--- src/rtl/traffic_demand_scheduler_if.sv ---
// Signal bundle between the demand scheduler and its neighbours.
// Handshake: there is no back-pressure. The producer side (master) drives
// enable/tick/carA/carB every cycle. The scheduler (slave) presents
// lastA/lastB/extA/extB as registered levels. `update` is a one-cycle valid
// strobe marking the cycle in which those levels take new values; there is
// no ready, so a consumer must sample in that cycle or simply read the levels.
interface traffic_demand_scheduler_if #(
    parameter int CNT_W = 8
);
    logic             enable;
    logic             tick;
    logic             carA;
    logic             carB;
    logic [CNT_W-1:0] lastA;
    logic [CNT_W-1:0] lastB;
    logic [2:0]       extA;
    logic [2:0]       extB;
    logic             update;
    logic [1:0]       dbg_state;

    modport master (
        output enable, tick, carA, carB,
        input  lastA, lastB, extA, extB, update, dbg_state
    );

    modport slave (
        input  enable, tick, carA, carB,
        output lastA, lastB, extA, extB, update, dbg_state
    );
endinterface

--- src/rtl/traffic_demand_scheduler.sv ---
// Counts vehicle arrivals on approaches A and B over windows of WINDOW_TICKS
// time-base ticks, publishes the counts, and grants green extensions from the
// ratio of the two counts using shift-add multiply-compare (no divider).
module traffic_demand_scheduler #(
    parameter int WINDOW_TICKS = 60,
    parameter int CNT_W        = 8
) (
    input logic                        clock,
    input logic                        reset,
    traffic_demand_scheduler_if.slave  bus
);

    localparam logic [7:0]       LAST_TICK = 8'(WINDOW_TICKS - 1);
    localparam logic [CNT_W-1:0] CNT_MAX   = '1;

    typedef enum logic [1:0] {
        ST_IDLE  = 2'd0,
        ST_COUNT = 2'd1,
        ST_CALC  = 2'd2
    } state_t;

    state_t           state_q;
    state_t           state_d;
    logic             carA_q;
    logic             carB_q;
    logic             evA;
    logic             evB;
    logic             terminal;
    logic [7:0]       win_cnt;
    logic [CNT_W-1:0] cntA;
    logic [CNT_W-1:0] cntB;
    logic [CNT_W-1:0] cntA_inc;
    logic [CNT_W-1:0] cntB_inc;
    logic [CNT_W-1:0] snapA;
    logic [CNT_W-1:0] snapB;
    logic [CNT_W-1:0] lastA_q;
    logic [CNT_W-1:0] lastB_q;
    logic [2:0]       extA_q;
    logic [2:0]       extB_q;
    logic             update_q;

    // Saturating +1: a full counter stays full instead of wrapping.
    function automatic logic [CNT_W-1:0] sat_inc(input logic [CNT_W-1:0] c,
                                                 input logic ev);
        if (ev && (c != CNT_MAX)) begin
            return c + CNT_W'(1);
        end
        return c;
    endfunction

    // Extension for `own` against `other`. Products are CNT_W+3 bits wide so
    // 5*other cannot overflow; zero counts are handled before any compare.
    function automatic logic [2:0] grant(input logic [CNT_W-1:0] own,
                                         input logic [CNT_W-1:0] other);
        logic [CNT_W+2:0] own_x;
        logic [CNT_W+2:0] three_x;
        logic [CNT_W+2:0] five_x;
        own_x   = {3'b000, own};
        three_x = {2'b00, other, 1'b0} + {3'b000, other};
        five_x  = {1'b0, other, 2'b00} + {3'b000, other};
        if (own == '0) begin
            return 3'd0;
        end else if (other == '0) begin
            return 3'd4;
        end else if (own_x >= five_x) begin
            return 3'd4;
        end else if (own_x >= three_x) begin
            return 3'd2;
        end
        return 3'd0;
    endfunction

    assign evA      = bus.carA & ~carA_q;
    assign evB      = bus.carB & ~carB_q;
    assign cntA_inc = sat_inc(cntA, evA);
    assign cntB_inc = sat_inc(cntB, evB);
    assign terminal = (state_q == ST_COUNT) && bus.tick && (win_cnt == LAST_TICK);

    // State register.
    always_ff @(posedge clock or negedge reset) begin
        if (!reset) begin
            state_q <= ST_IDLE;
        end else begin
            state_q <= state_d;
        end
    end

    // Next-state logic; dropping enable wins from every state.
    always_comb begin
        state_d = state_q;
        case (state_q)
            ST_IDLE:  state_d = ST_COUNT;
            ST_COUNT: if (terminal) state_d = ST_CALC;
            ST_CALC:  state_d = ST_COUNT;
            default:  state_d = ST_IDLE;
        endcase
        if (!bus.enable) begin
            state_d = ST_IDLE;
        end
    end

    // Previous detector levels for rising-edge detection.
    always_ff @(posedge clock or negedge reset) begin
        if (!reset) begin
            carA_q <= 1'b0;
            carB_q <= 1'b0;
        end else begin
            carA_q <= bus.carA;
            carB_q <= bus.carB;
        end
    end

    // Window counters and snapshot; CALC keeps counting into the new window.
    always_ff @(posedge clock or negedge reset) begin
        if (!reset) begin
            cntA    <= '0;
            cntB    <= '0;
            win_cnt <= '0;
            snapA   <= '0;
            snapB   <= '0;
        end else if ((state_q == ST_IDLE) || !bus.enable) begin
            cntA    <= '0;
            cntB    <= '0;
            win_cnt <= '0;
        end else if (terminal) begin
            snapA   <= cntA_inc;
            snapB   <= cntB_inc;
            cntA    <= '0;
            cntB    <= '0;
            win_cnt <= '0;
        end else begin
            cntA <= cntA_inc;
            cntB <= cntB_inc;
            if (bus.tick) begin
                win_cnt <= win_cnt + 8'd1;
            end
        end
    end

    // Publish on the edge leaving CALC, even if enable has just dropped.
    always_ff @(posedge clock or negedge reset) begin
        if (!reset) begin
            lastA_q  <= '0;
            lastB_q  <= '0;
            extA_q   <= 3'd0;
            extB_q   <= 3'd0;
            update_q <= 1'b0;
        end else begin
            update_q <= (state_q == ST_CALC);
            if (state_q == ST_CALC) begin
                lastA_q <= snapA;
                lastB_q <= snapB;
                extA_q  <= grant(snapA, snapB);
                extB_q  <= grant(snapB, snapA);
            end
        end
    end

    assign bus.lastA     = lastA_q;
    assign bus.lastB     = lastB_q;
    assign bus.extA      = extA_q;
    assign bus.extB      = extB_q;
    assign bus.update    = update_q;
    assign bus.dbg_state = state_q;

endmodule

--- src/flat_wrapper.sv ---
// flat-port wrapper written by rule: the top's interface ports become plain ports
module traffic_demand_scheduler_flat 
#(
    parameter int WINDOW_TICKS = 60,
    parameter int CNT_W        = 8
)
  (clock, reset, bus_enable, bus_tick, bus_carA, bus_carB, bus_lastA, bus_lastB, bus_extA, bus_extB, bus_update, bus_dbg_state);
  traffic_demand_scheduler_if #(.CNT_W(CNT_W)) bus_i ();
  input logic clock;
  input logic reset;
  input wire logic [$bits(bus_i.enable)-1:0] bus_enable;
  input wire logic [$bits(bus_i.tick)-1:0] bus_tick;
  input wire logic [$bits(bus_i.carA)-1:0] bus_carA;
  input wire logic [$bits(bus_i.carB)-1:0] bus_carB;
  output wire logic [$bits(bus_i.lastA)-1:0] bus_lastA;
  output wire logic [$bits(bus_i.lastB)-1:0] bus_lastB;
  output wire logic [$bits(bus_i.extA)-1:0] bus_extA;
  output wire logic [$bits(bus_i.extB)-1:0] bus_extB;
  output wire logic [$bits(bus_i.update)-1:0] bus_update;
  output wire logic [$bits(bus_i.dbg_state)-1:0] bus_dbg_state;
  assign bus_i.enable = bus_enable;
  assign bus_i.tick = bus_tick;
  assign bus_i.carA = bus_carA;
  assign bus_i.carB = bus_carB;
  assign bus_lastA = bus_i.lastA;
  assign bus_lastB = bus_i.lastB;
  assign bus_extA = bus_i.extA;
  assign bus_extB = bus_i.extB;
  assign bus_update = bus_i.update;
  assign bus_dbg_state = bus_i.dbg_state;
  traffic_demand_scheduler #(.WINDOW_TICKS(WINDOW_TICKS), .CNT_W(CNT_W)) u_core (.clock(clock), .reset(reset), .bus(bus_i));
endmodule
--- config.mk ---
export PLATFORM = asap7
export DESIGN_NAME = traffic_demand_scheduler_flat
export DESIGN_NICKNAME = d
export VERILOG_FILES = /design/src/rtl/traffic_demand_scheduler_if.sv /design/src/rtl/traffic_demand_scheduler.sv /design/src/flat_wrapper.sv
export SDC_FILE = /design/constraint.sdc
export NUM_CORES = 1
export LEC_CHECK = 0
export ABC_CLOCK_PERIOD_IN_PS = 860
export BUFFER_PORTS_ARGS = -buffer_cell BUFx2_ASAP7_75t_R
export CORE_UTILIZATION = 25
export CORNER = BC
export CTS_BUF_LIST = BUFx16f_ASAP7_75t_R
export CTS_CLUSTER_SIZE = 8
export DETAILED_ROUTE_END_ITERATION = 7
export GPL_TIMING_DRIVEN = 1
export SLEW_MARGIN = 15
export SYNTH_ARGS = -nofsm -noshare
export SYNTH_HDL_FRONTEND = slang
export SYNTH_SLANG_ARGS = --single-unit
export TNS_END_PERCENT = 50
--- constraint.sdc ---
# times in ps, capacitances in fF
create_clock -name clock -period 860 [get_ports clock]
set_input_delay 172 -clock clock [delete_from_list [all_inputs] [get_ports clock]]
set_output_delay 172 -clock clock [all_outputs]
set_load 1 [all_outputs]
--- asap7_excerpts/config.mk ---
# Excerpt of asap7/config.mk
# A value set with ?= is a default, which the design's own settings replace.
export DONT_USE_CELLS          = *x1p*_ASAP7* *xp*_ASAP7*
export DONT_USE_CELLS          += SDF* ICG*
export PLACE_DENSITY ?= 0.60
export MIN_ROUTING_LAYER       ?= M2
export MIN_CLK_ROUTING_LAYER   ?= M4
export MAX_ROUTING_LAYER       ?= M7
--- asap7_excerpts/tech.lef ---
# Excerpt of asap7/lef/asap7_tech_1x_201209.lef
LAYER M2
  TYPE ROUTING ;
  DIRECTION HORIZONTAL ;
  WIDTH 0.018 ;
  PITCH 0.045 0.036 ;
END M2
LAYER M3
  TYPE ROUTING ;
  DIRECTION VERTICAL ;
  PITCH 0.036 ;
  WIDTH 0.018 ;
END M3
LAYER M4
  TYPE ROUTING ;
  DIRECTION HORIZONTAL ;
  PITCH 0.048 ;
  WIDTH 0.024 ;
END M4
LAYER M5
  TYPE ROUTING ;
  DIRECTION VERTICAL ;
  PITCH 0.048 ;
  WIDTH 0.024 ;
END M5
LAYER M6
  TYPE ROUTING ;
  DIRECTION HORIZONTAL ;
  PITCH 0.064 ;
  WIDTH 0.032 ;
END M6
LAYER M7
  TYPE ROUTING ;
  DIRECTION VERTICAL ;
  PITCH 0.064 ;
  WIDTH 0.032 ;
  TYPE ROUTING ;
  DIRECTION VERTICAL ;
END M7
# Excerpt of asap7/lef/asap7sc7p5t_28_R_1x_220121a.lef
SITE asap7sc7p5t
  CLASS CORE ;
  SIZE 0.054 BY 0.270 ;
END asap7sc7p5t
--- asap7_excerpts/setRC.tcl ---
# Excerpt of asap7/setRC.tcl
# Resistance in kohm and capacitance in fF, per um of wire. Final timing uses extracted values instead.
set_layer_rc -layer M2 -resistance 4.62311E-02 -capacitance 1.84542E-01
set_layer_rc -layer M3 -resistance 3.63251E-02 -capacitance 1.53955E-01
set_layer_rc -layer M4 -resistance 2.03083E-02 -capacitance 1.89434E-01
set_layer_rc -layer M5 -resistance 1.93005E-02 -capacitance 1.71593E-01
set_layer_rc -layer M6 -resistance 1.18619E-02 -capacitance 1.76146E-01
set_layer_rc -layer M7 -resistance 1.25311E-02 -capacitance 1.47030E-01
set_wire_rc -signal -resistance 3.23151E-02 -capacitance 1.73323E-01
set_wire_rc -clock -resistance 5.13971E-02 -capacitance 1.44549E-01
--- asap7_excerpts/cells.lib ---
/* An excerpt, not the whole library; the values are those that the flow read. Cells: for some kinds
   of gate, the type with the most total area after synthesis. Some cells of the worst setup path
   after layout are included. Delay tables are given for some arcs of that path. Further tables are
   examples, with their first few index points only. Units and nominal conditions, the same in each
   file, are given once. Other cells, attributes and tables are omitted. */
/* asap7/lib/NLDM/asap7sc7p5t_OA_RVT_FF_nldm_211120.lib.gz */
library (asap7sc7p5t_OA_RVT_FF_nldm_211120) {
  delay_model : table_lookup;
  capacitive_load_unit (1,ff);
  leakage_power_unit : "1pW";
  time_unit : "1ps";
  voltage_unit : "1V";
  nom_temperature : 0;
  nom_voltage : 0.77;
  operating_conditions (PVT_0P77V_0C) {
    process : 1;
    temperature : 0;
    voltage : 0.77;
  }
  cell (OA21x2_ASAP7_75t_R) {
    area : 0.10206;
    leakage_power () {
      value : 118.393;
    }
    pin (Y) {
      direction : output;
      function : "(A1 * B) + (A2 * B)";
    }
    pin (A1) {
      direction : input;
      capacitance : 0.618357;
    }
    pin (A2) {
      direction : input;
      capacitance : 0.64849;
    }
    pin (B) {
      direction : input;
      capacitance : 0.636321;
    }
  }
}
/* asap7/lib/NLDM/asap7sc7p5t_SIMPLE_RVT_FF_nldm_211120.lib.gz */
library (asap7sc7p5t_SIMPLE_RVT_FF_nldm_250407) {
  lu_table_template (delay_template_7x7) {
    variable_1 : input_net_transition;
    variable_2 : total_output_net_capacitance;
  }
  cell (AND2x2_ASAP7_75t_R) {
    area : 0.08748;
    cell_leakage_power : 91.3895;
    leakage_power () {
      value : 91.3895;
    }
    pin (Y) {
      direction : output;
      function : "(A * B)";
    }
    pin (A) {
      direction : input;
      capacitance : 0.565527;
    }
    pin (B) {
      direction : input;
      capacitance : 0.577011;
    }
  }
  cell (FAx1_ASAP7_75t_R) {
    area : 0.20412;
    pin (CON) {
      direction : output;
      function : "(!A * !B) + (!A * !CI) + (!B * !CI)";
    }
    pin (SN) {
      direction : output;
      function : "(A * B * !CI) + (A * !B * CI) + (!A * B * CI) + (!A * !B * !CI)";
      timing () {
        related_pin : "CI";
        timing_sense : non_unate;
        timing_type : combinational;
        cell_fall (delay_template_7x7) {
          index_1 ("5, 10, 20, 40, 80, 160, 320");
          index_2 ("0.72, 1.44, 2.88, 5.76, 11.52, 23.04, 46.08");
          values ( \
            "26.2513, 35.3848, 53.402, 89.0951, 160.297, 302.656, 587.313", \
            "27.638, 36.8233, 54.9027, 90.6886, 161.961, 304.28, 588.675", \
            "30.5261, 39.8049, 57.9584, 93.8075, 165.103, 307.413, 591.867", \
            "35.7476, 45.6047, 64.1416, 100.149, 171.524, 313.858, 598.42", \
            "43.4081, 54.8763, 75.4232, 112.767, 184.471, 326.955, 611.678", \
            "54.2142, 67.8727, 92.079, 134.595, 209.984, 353.174, 637.708", \
            "69.7499, 86.1384, 115.123, 165.58, 252.409, 404.132, 690.442" \
          );
        }
      }
    }
    pin (A) {
      direction : input;
      capacitance : 2.04328;
    }
    pin (B) {
      direction : input;
      capacitance : 2.24198;
    }
    pin (CI) {
      direction : input;
      capacitance : 1.65129;
    }
  }
  cell (OR3x1_ASAP7_75t_R) {
    area : 0.08748;
    cell_leakage_power : 72.8067;
    leakage_power () {
      value : 72.8067;
    }
    pin (Y) {
      direction : output;
      function : "(A) + (B) + (C)";
    }
    pin (A) {
      direction : input;
      capacitance : 0.653695;
    }
    pin (B) {
      direction : input;
      capacitance : 0.613187;
    }
    pin (C) {
      direction : input;
      capacitance : 0.646268;
    }
  }
}
/* asap7/lib/NLDM/asap7sc7p5t_SEQ_RVT_FF_nldm_220123.lib */
library (asap7sc7p5t_SEQ_RVT_FF_nldm_220123) {
  lu_table_template (delay_template_7x7) {
    variable_1 : input_net_transition;
    variable_2 : total_output_net_capacitance;
  }
  power_lut_template (passive_power_template_7x1) {
    variable_1 : input_transition_time;
  }
  cell (DFFASRHQNx1_ASAP7_75t_R) {
    area : 0.37908;
    leakage_power () {
      value : 190.671;
    }
    pin (QN) {
      direction : output;
      function : "IQN";
      timing () {
        related_pin : "CLK";
        timing_sense : non_unate;
        timing_type : rising_edge;
        cell_fall (delay_template_7x7) {
          index_1 ("5, 10, 20, 40, 80, 160, 320");
          index_2 ("0.72, 1.44, 2.88, 5.76, 11.52, 23.04, 46.08");
          values ( \
            "36.5224, 40.4407, 46.7566, 56.3899, 71.9257, 99.6584, 153.253", \
            "38.0546, 41.9779, 48.2945, 57.9249, 73.4601, 101.169, 154.744", \
            "40.8568, 44.7739, 51.0991, 60.73, 76.2625, 103.966, 157.508", \
            "45.0069, 48.9207, 55.2367, 64.8754, 80.4174, 108.155, 161.747", \
            "50.5199, 54.4289, 60.7485, 70.3828, 85.9414, 113.695, 167.257", \
            "57.7569, 61.6462, 67.9493, 77.5765, 93.1119, 120.851, 174.49", \
            "66.8251, 70.6945, 76.9778, 86.5942, 102.135, 129.85, 183.41" \
          );
        }
      }
    }
    pin (CLK) {
      direction : input;
      capacitance : 0.503152;
      internal_power () {
        when : "(!D * !RESETN * !SETN * !QN)";
        rise_power (passive_power_template_7x1) {
          index_1 ("5, 10, 20");
          values ( \
            "0.3345, 0.32966, 0.324972" \
          );
        }
      }
    }
    pin (D) {
      direction : input;
      capacitance : 0.623429;
    }
    pin (RESETN) {
      direction : input;
      capacitance : 0.802909;
    }
    pin (SETN) {
      direction : input;
      capacitance : 1.16446;
    }
    ff (IQN,IQNN) {
      clear : "!SETN";
      clocked_on : "CLK";
      next_state : "!D";
      preset : "!RESETN";
    }
  }
}
# Word level (Yosys, flattened, before mapping)
# Index checks and enable logic that the tools add are counted.
[classes] n_addsub=7 magnitude_cmp=4 eq_ne=6 muxes=36 n_bitwise=5 reduce_logical=12
[op_table] op="8-bit 2-to-1 mux" count=11
[op_table] op="8-bit by 11-bit greater-or-equal comparator with 1-bit output" count=4
[op_table] op="3-bit 2-to-1 mux" count=10
[op_table] op="8-bit by 1-bit adder with 8-bit output (second input constant)" count=3
[op_table] op="10-bit by 8-bit adder with 11-bit output" count=2
[op_table] op="9-bit by 8-bit adder with 10-bit output" count=2
[op_table] op="8-bit zero test" count=2
[op_table] op="8-bit inequality test (second input constant)" count=2
[op_table] op="1-bit 2-to-1 mux" count=12
[op_table] op="8-bit by 6-bit equality test with 1-bit output (second input constant)" count=1
[op_table] op="1-bit logical AND" count=4
[op_table] op="2-bit 2-to-1 mux" count=2
[op_table] op="2-bit one-hot mux with 2 select lines" count=1
[op_table] op="3-bit by 2-bit inequality test with 1-bit output (second input constant)" count=1
[op_table] op="1-bit inverter" count=3
[op_table] op="3-bit nonzero test" count=1
[op_table] op="1-bit AND" count=2
[op_table] op="2-bit by 1-bit equality test with 1-bit output (second input constant)" count=1
[op_table] op="2-bit equality test (second input constant)" count=1
[op_table] op="2-bit zero test" count=1
[op_table] op="2-bit AND reduction" count=1
[op_table] op="2-bit OR reduction" count=1
[op_table] op="1-bit zero test" count=1
[op_table] op="1-bit logical OR" count=1
[totals] ff_bits=67 input_bits=6 output_inout_bits=25 word_cells=83

# Longest topological paths before layout
[depth] depth_word=8 ltp_mapped=14 depth_no_buf=13

# Worst setup path after synthesis
# Ideal clock, no wire load.
[synth_timing] path_kind="register to register" from="register u_core.snapB[2]" to="register u_core.extA_q[1], in the netlist u_core.bus.extA[1]" setup_time_ps=14.6 arrival_time_ps=335.3 required_time_ps=845.4 path_slack_ps=510.1 stages_incl_launch_ff=13 path_buffers=1 period_less_slack_ps=349.9 cell_sequence="DFFASRHQNx1 BUFx2 OR2x2 FAx1 INVx1 MAJx2 MAJx2 FAx1 FAx1 MAJx2 NAND2x1 OA211x2 OA22x2"
[synth_between] elab_chain_len=8 word_cells_on_any_way=14 classes_between="add/sub: 2; order compare: 2; mux: 9; reduce/logical: 1"
[synth_rtl] element="from (decl)" line="traffic_demand_scheduler.sv:35" source="logic [CNT_W-1:0] snapB;"
[synth_rtl] element="from (signal assigned)" line="traffic_demand_scheduler.sv:127" source="snapB <= cntB_inc;"
[synth_rtl] element="9-bit by 8-bit adder with 10-bit output" line="traffic_demand_scheduler.sv:59" source="three_x = {2'b00, other, 1'b0} + {3'b000, other};"
[synth_rtl] element="8-bit by 11-bit greater-or-equal comparator with 1-bit output" line="traffic_demand_scheduler.sv:67" source="end else if (own_x >= three_x) begin"
[synth_rtl] element="1-bit 2-to-1 mux" line="traffic_demand_scheduler.sv:67"
[synth_rtl] element="1-bit 2-to-1 mux" line="traffic_demand_scheduler.sv:65" source="end else if (own_x >= five_x) begin"
[synth_rtl] element="1-bit 2-to-1 mux" line="traffic_demand_scheduler.sv:63" source="end else if (other == '0) begin"
[synth_rtl] element="1-bit 2-to-1 mux" line="traffic_demand_scheduler.sv:61" source="if (own == '0) begin"
[synth_rtl] element="1-bit 2-to-1 mux" line="traffic_demand_scheduler.sv:150" source="if (state_q == ST_CALC) begin"
[synth_rtl] element="3-bit 2-to-1 mux *" line="traffic_demand_scheduler.sv:70" source="return 3'd0;"
[synth_rtl] element="to (signal assigned)" line="traffic_demand_scheduler.sv:153" source="extA_q <= grant(snapA, snapB);"
[synth_rtl] element="to (decl)" line="traffic_demand_scheduler.sv:38" source="logic [2:0] extA_q;"
# Mark *: on every way between the ends. The rest lies on a longest branch, timed or not. The select of a mux whose other input is x is not followed.
# A chain may end at the register's enable or synchronous reset.

# Final worst setup path
# Same ends and word-level chain as after synthesis.

# Use of the excerpt's cells after synthesis
[synth_cell_usage] cell_type="DFFASRHQNx1" count=65 total_area_um2=24.640
[synth_cell_usage] cell_type="OA21x2" count=37 total_area_um2=3.776
[synth_cell_usage] cell_type="OR3x1" count=42 total_area_um2=3.674
[synth_cell_usage] cell_type="AND2x2" count=38 total_area_um2=3.324
[synth_cell_usage] cell_type="FAx1" count=6 total_area_um2=1.225
[synth_cell_usage] cell_type="other types (51)" count=297 total_area_um2=31.376
[synth_cell_usage] cell_type="total" count=485 total_area_um2=68.016

# Slew, load and delay along the final worst setup path
# Extracted parasitics: loads include the wires, and delays are computed at the effective capacitance, not at the whole load.
[layout_launch] path_kind="register to register" launch_clock_arrival_ps=37.4
[layout_path_arcs] cell_type="DFFASRHQNx1" pins="CLK -> QN" edges="rise -> fall" wire_delay_in_ps=0.0 in_slew_ps=8.8 load_cap_fF=11.15 arc_delay_ps=70.9
[layout_path_arcs] cell_type="OR2x2" pins="B -> Y" edges="fall -> fall" wire_delay_in_ps=1.7 in_slew_ps=69.9 load_cap_fF=2.06 arc_delay_ps=31.2
[layout_path_arcs] cell_type="FAx1" pins="A -> CON" edges="fall -> rise" wire_delay_in_ps=0.0 in_slew_ps=11.4 load_cap_fF=2.80 arc_delay_ps=26.6
[layout_path_arcs] cell_type="INVx1" pins="A -> Y" edges="rise -> fall" wire_delay_in_ps=0.1 in_slew_ps=60.5 load_cap_fF=1.18 arc_delay_ps=13.2
[layout_path_arcs] cell_type="MAJx2" pins="C -> Y" edges="fall -> fall" wire_delay_in_ps=0.1 in_slew_ps=17.5 load_cap_fF=1.20 arc_delay_ps=22.2
[layout_path_arcs] cell_type="MAJx2" pins="C -> Y" edges="fall -> fall" wire_delay_in_ps=0.1 in_slew_ps=10.2 load_cap_fF=2.05 arc_delay_ps=21.9
[layout_path_arcs] cell_type="FAx1" pins="A -> CON" edges="fall -> rise" wire_delay_in_ps=0.0 in_slew_ps=12.3 load_cap_fF=2.78 arc_delay_ps=26.7
[layout_path_arcs] cell_type="FAx1" pins="CI -> SN" edges="rise -> fall" wire_delay_in_ps=0.1 in_slew_ps=62.9 load_cap_fF=2.18 arc_delay_ps=60.6
[layout_path_arcs] cell_type="MAJx2" pins="B -> Y" edges="fall -> fall" wire_delay_in_ps=0.2 in_slew_ps=49.4 load_cap_fF=1.25 arc_delay_ps=31.6
[layout_path_arcs] cell_type="NAND2x1" pins="B -> Y" edges="fall -> rise" wire_delay_in_ps=0.1 in_slew_ps=9.3 load_cap_fF=2.02 arc_delay_ps=11.2
[layout_path_arcs] cell_type="OA211x2" pins="B -> Y" edges="rise -> rise" wire_delay_in_ps=0.1 in_slew_ps=17.3 load_cap_fF=0.71 arc_delay_ps=21.1
[layout_path_arcs] cell_type="OA22x2" pins="B1 -> Y" edges="rise -> rise" wire_delay_in_ps=0.1 in_slew_ps=7.9 load_cap_fF=0.88 arc_delay_ps=16.4
[layout_path_end] arrival_time_ps=393.8 required_time_ps=882.5 path_slack_ps=488.6

==> impl_metrics.py <==
metrics = {
    "yosys": {
        "synth_xor_xnor_area_share": 0.0840,
        "dominant_combinational_cell_family_by_area_after_synthesis": "simple AND/OR/NAND/NOR gates",
        "postSynthRegisterBits": 65,
        "yosysUniqueCellTypes": 56,
        "synth_async_sr_flop_share": 1.00,
        "synthesis.area_per_instance_um2": 0.140,
        "yosysSeqAreaShare": 0.362,
        "ys_warn_count": 1,
        "synth_cells": 485,
        "synth_adder_area_share": 0.0334,
        "synth-simple-area-share": 0.220,
        "ys_dominant_reg_cell": "DFFASRHQNx1",
        "compound_cell_area_share_of_the_yosys_netlist": 0.219,
        "mappedNetlistArea_um2": 68.0,
    },
    "clock_tree": {
        "post_cts.repair.setup_buffers": 0,
        "cts-hold-fix-buffers": 0,
        "tritoncts_num_sinks": 65,
        "worst_skew_pair.late_latency_ps": 39,
        "number_of_cts_inserted_buffers": 9,
        "cts_htree_levels": 3,
        "cts_tree": "done",
        "cells_resized_by_post_cts_repair": 0,
        "clk_pin_slew_ps": 9,
        "root_buffer": "BUFx16f",
        "number_of_buffers_on_the_longest_clock_path": 2,
    },
    "layout": {
        "antenna-diode-count": 0,
        "drive_above_1_share": 0.365,
        "layout.cells.most_common_list": "65 x DFFASRHQNx1, 65 x TIEHIx1, 51 x INVx1",
        "fin_nets": 571,
        "layout-area-overhead-vs-synth_pct": 13.1,
        "num-fill-cells": 1175,
    },
    "hold_path": {
        "hold_wc_path_type": "register to register",
        "hold_path_startpoint": "u_core.win_cnt[5]",
    },
    "setup_path": {
        "worst-endpoint-required_ps": 882,
        "timing.critical_path.arrival_ps": 394,
        "critical_path.max_fanout": 14,
        "worst_setup_path_startpoint": "u_core.snapB[2]",
        "critical_path_sink_type": "register",
        "rr_startpoint": "u_core.snapB[2]",
        "setup.worst_path.start_class": "register",
        "timing_worst_setup_path_type": "register to register",
    },
    "job": {
        "count_of_maximum_capacitance_violations": 0,
    },
    "die": {
        "ios": 31,
        "initial_util": 0.256,
        "num_rows": 60,
        "die-width_um": 18.5,
        "die_height_um": 18.5,
        "floorplan.die_area_um2": 342,
        "core_area_um2": 266,
    },
    "route": {
        "m4WireLength_um": 99,
        "route.detailed.vias_per_inst": 6.69,
        "detailroute.via_count": 4578,
        "wirelength_m2_um": 598,
        "drt_wl_total_mm": 1.36,
        "detailedRoute.firstPassIterationCount": 3,
        "routedWlPerCell_um": 1.98,
        "ant_nets": 0,
        "detail_route.iter0.violations": 117,
        "maxUsedRoutingLayer": "M5",
        "drc": 0,
        "m3_length_um": 627,
    },
    "timing": {
        "count_of_pins_over_their_slew_limit": 0,
        "final_period_minus_worst_setup_slack_ps": 371,
        "worst_slew_pin_slew_ps": 188,
        "layout_worst_path_cycle_share": 0.432,
        "timing.fmax_mhz": 2690,
        "skew_ps": 3.78,
        "unrepaired_setup_endpoints_after_global_routing": "no",
        "final_hold_viol_count": 0,
        "timing.setup.tns_ps": 0,
        "max_slew_margin": 0.412,
        "timing.final.ws_setup_ps": 489,
        "report.final.setup_viol": 0,
    },
    "grt": {
        "grt_max_degree": 60,
        "overall_routing_resource_usage": 0.0492,
        "grt-ovfl-total": 0,
        "grt_first_pass_wirelength_mm": 2.16,
        "grt_pass1_vias": 4050,
    },
    "power": {
        "design_power_total_uw": 233,
        "cellPowerDensity_mw_per_mm2": 3020,
        "cellLeakagePower_nw": 45.0,
        "worst_ir_drop_vdd_v": 0.00163,
    },
    "placement": {
        "dpl_worst_slack_ps": 479,
        "place.detailed.hpwl_um": 983,
        "place_congestion": 0.549,
        "io_buffer_count": 28,
    },
    "outcome": {
        "outcome": "completed",
    },
}
worst max-delay path: stages, from the launching register on:
cell,delay (ps)
DFFASRHQNx1,71
OR2x2,31
FAx1,27
INVx1,13
MAJx2,22
MAJx2,22
FAx1,27
FAx1,61
MAJx2,32
NAND2x1,11
OA211x2,21
OA22x2,16
per-stage QoR:
stage	hold WS, ps	cell area, um^2	cells	utilization
2_1_floorplan	40.0	70.9	550	-
5_1_grt	44.0	76.9	684	0.289
3_5_place_dp	42.9	73.5	668	0.276
4_1_cts	43.2	76.9	684	0.289
3_3_place_gp	42.7	73.5	668	0.276
6_report	42.9	76.9	684	0.289
power breakdown:
group	internal, mW	switching [mW]
clock network	0.0992	0.0587
logic	0.00194	0.00822
registers	0.0639	0.000534
total	0.165	0.0674
area by class of cell:
class / instances / area (um^2) / area share
clock buffer: 9 / 2.89 / 0.0375
clock inverter: 7 / 0.569 / 0.00739
inverter: 53 / 2.42 / 0.0315
multi-input combinational: 334 / 37.9 / 0.492
sequential: 65 / 24.6 / 0.320
tap: 120 / 3.50 / 0.0455
tie: 67 / 2.93 / 0.0381
timing repair buffer: 29 / 2.13 / 0.0277
worst paths after layout:
check | end | slack [ps] | cells after the start
worst max-delay path | u_core.bus.extA[1] | 489 | 11
max in group asynchronous | u_core.win_cnt[2] | 641 | 2
min in group asynchronous | u_core.bus.extA[1] | 131 | 1
worst max register to register | u_core.bus.extA[1] | 489 | 11
worst min register to register | u_core.win_cnt[5] | 43 | 1
worst min-delay path | u_core.win_cnt[5] | 43 | 1
state kept, by name, summed over array words and instances (netlist names):
| name | flops |
|---|---|
| u_core.bus.dbg_state | 2 |
| u_core.bus.extA | 2 |
| u_core.bus.extB | 2 |
| u_core.bus.lastA | 8 |
| u_core.bus.lastB | 8 |
| u_core.bus.update | 1 |
| u_core.carA_q | 1 |
| u_core.carB_q | 1 |
| u_core.cntA | 8 |
| u_core.cntB | 8 |
| u_core.snapA | 8 |
| u_core.snapB | 8 |
| u_core.win_cnt | 8 |
synth_stat cells (2+ instances only):
| master | n | area (um^2) |
|---|---|---|
| AO32x1 | 5 | 0.583 |
| INVx1 | 50 | 2.19 |
| OA31x2 | 2 | 0.437 |
| AND4x1 | 5 | 0.510 |
| OA211x2 | 9 | 1.05 |
| AOI211x1 | 4 | 0.700 |
| XOR2x2 | 12 | 1.92 |
| MAJx2 | 8 | 1.05 |
| OAI22x1 | 3 | 0.437 |
| OA21x2 | 37 | 3.78 |
| XNOR2x1 | 4 | 0.700 |
| INVx4 | 2 | 0.175 |
| AO21x2 | 6 | 0.612 |
| AO21x1 | 24 | 2.10 |
| OA22x2 | 3 | 0.437 |
| DFFASRHQNx1 | 65 | 24.6 |
| AND3x1 | 17 | 1.49 |
| OR2x2 | 8 | 0.700 |
| AOI221x1 | 2 | 0.408 |
| BUFx2 | 18 | 1.31 |
| AND2x2 | 38 | 3.32 |
| NAND2x1 | 9 | 0.787 |
| AOI21x1 | 4 | 0.467 |
| BUFx6f | 6 | 0.875 |
| AOI22x1 | 2 | 0.292 |
| AO22x1 | 6 | 0.787 |
| AO221x1 | 3 | 0.437 |
| OA221x2 | 2 | 0.467 |
| OR4x2 | 2 | 0.233 |
| XOR2x1 | 3 | 0.525 |
| OR4x1 | 7 | 0.714 |
| OAI21x1 | 11 | 1.28 |
| BUFx3 | 5 | 0.437 |
| OR3x1 | 42 | 3.67 |
| NOR2x1 | 15 | 1.31 |
| FAx1 | 6 | 1.22 |
| NOR2x2 | 4 | 0.583 |
| OR3x2 | 3 | 0.306 |
| XNOR2x2 | 16 | 2.57 |
routing by layer:
metal	global-route usage	vias to the layer above
M1	-	1720
M2	0.124	2638
M3	0.0898	193
M4	0.0136	27
M5	0.0144	0
M6	0	0
M7	0	-
kinds of logic (layout without fill, tap and decap cells):
kind of cell | Yosys count | after routing
other | 2 | 67
xor gates and xnor gates | 35 | 35
and+or+nand+nor | 159 | 159
AOI/OAI and AO/OA | 126 | 126
buffers and inverters | 84 | 98
adders and majority gates | 14 | 14
DFF | 65 | 65
(Power assumes the default switching activity.)
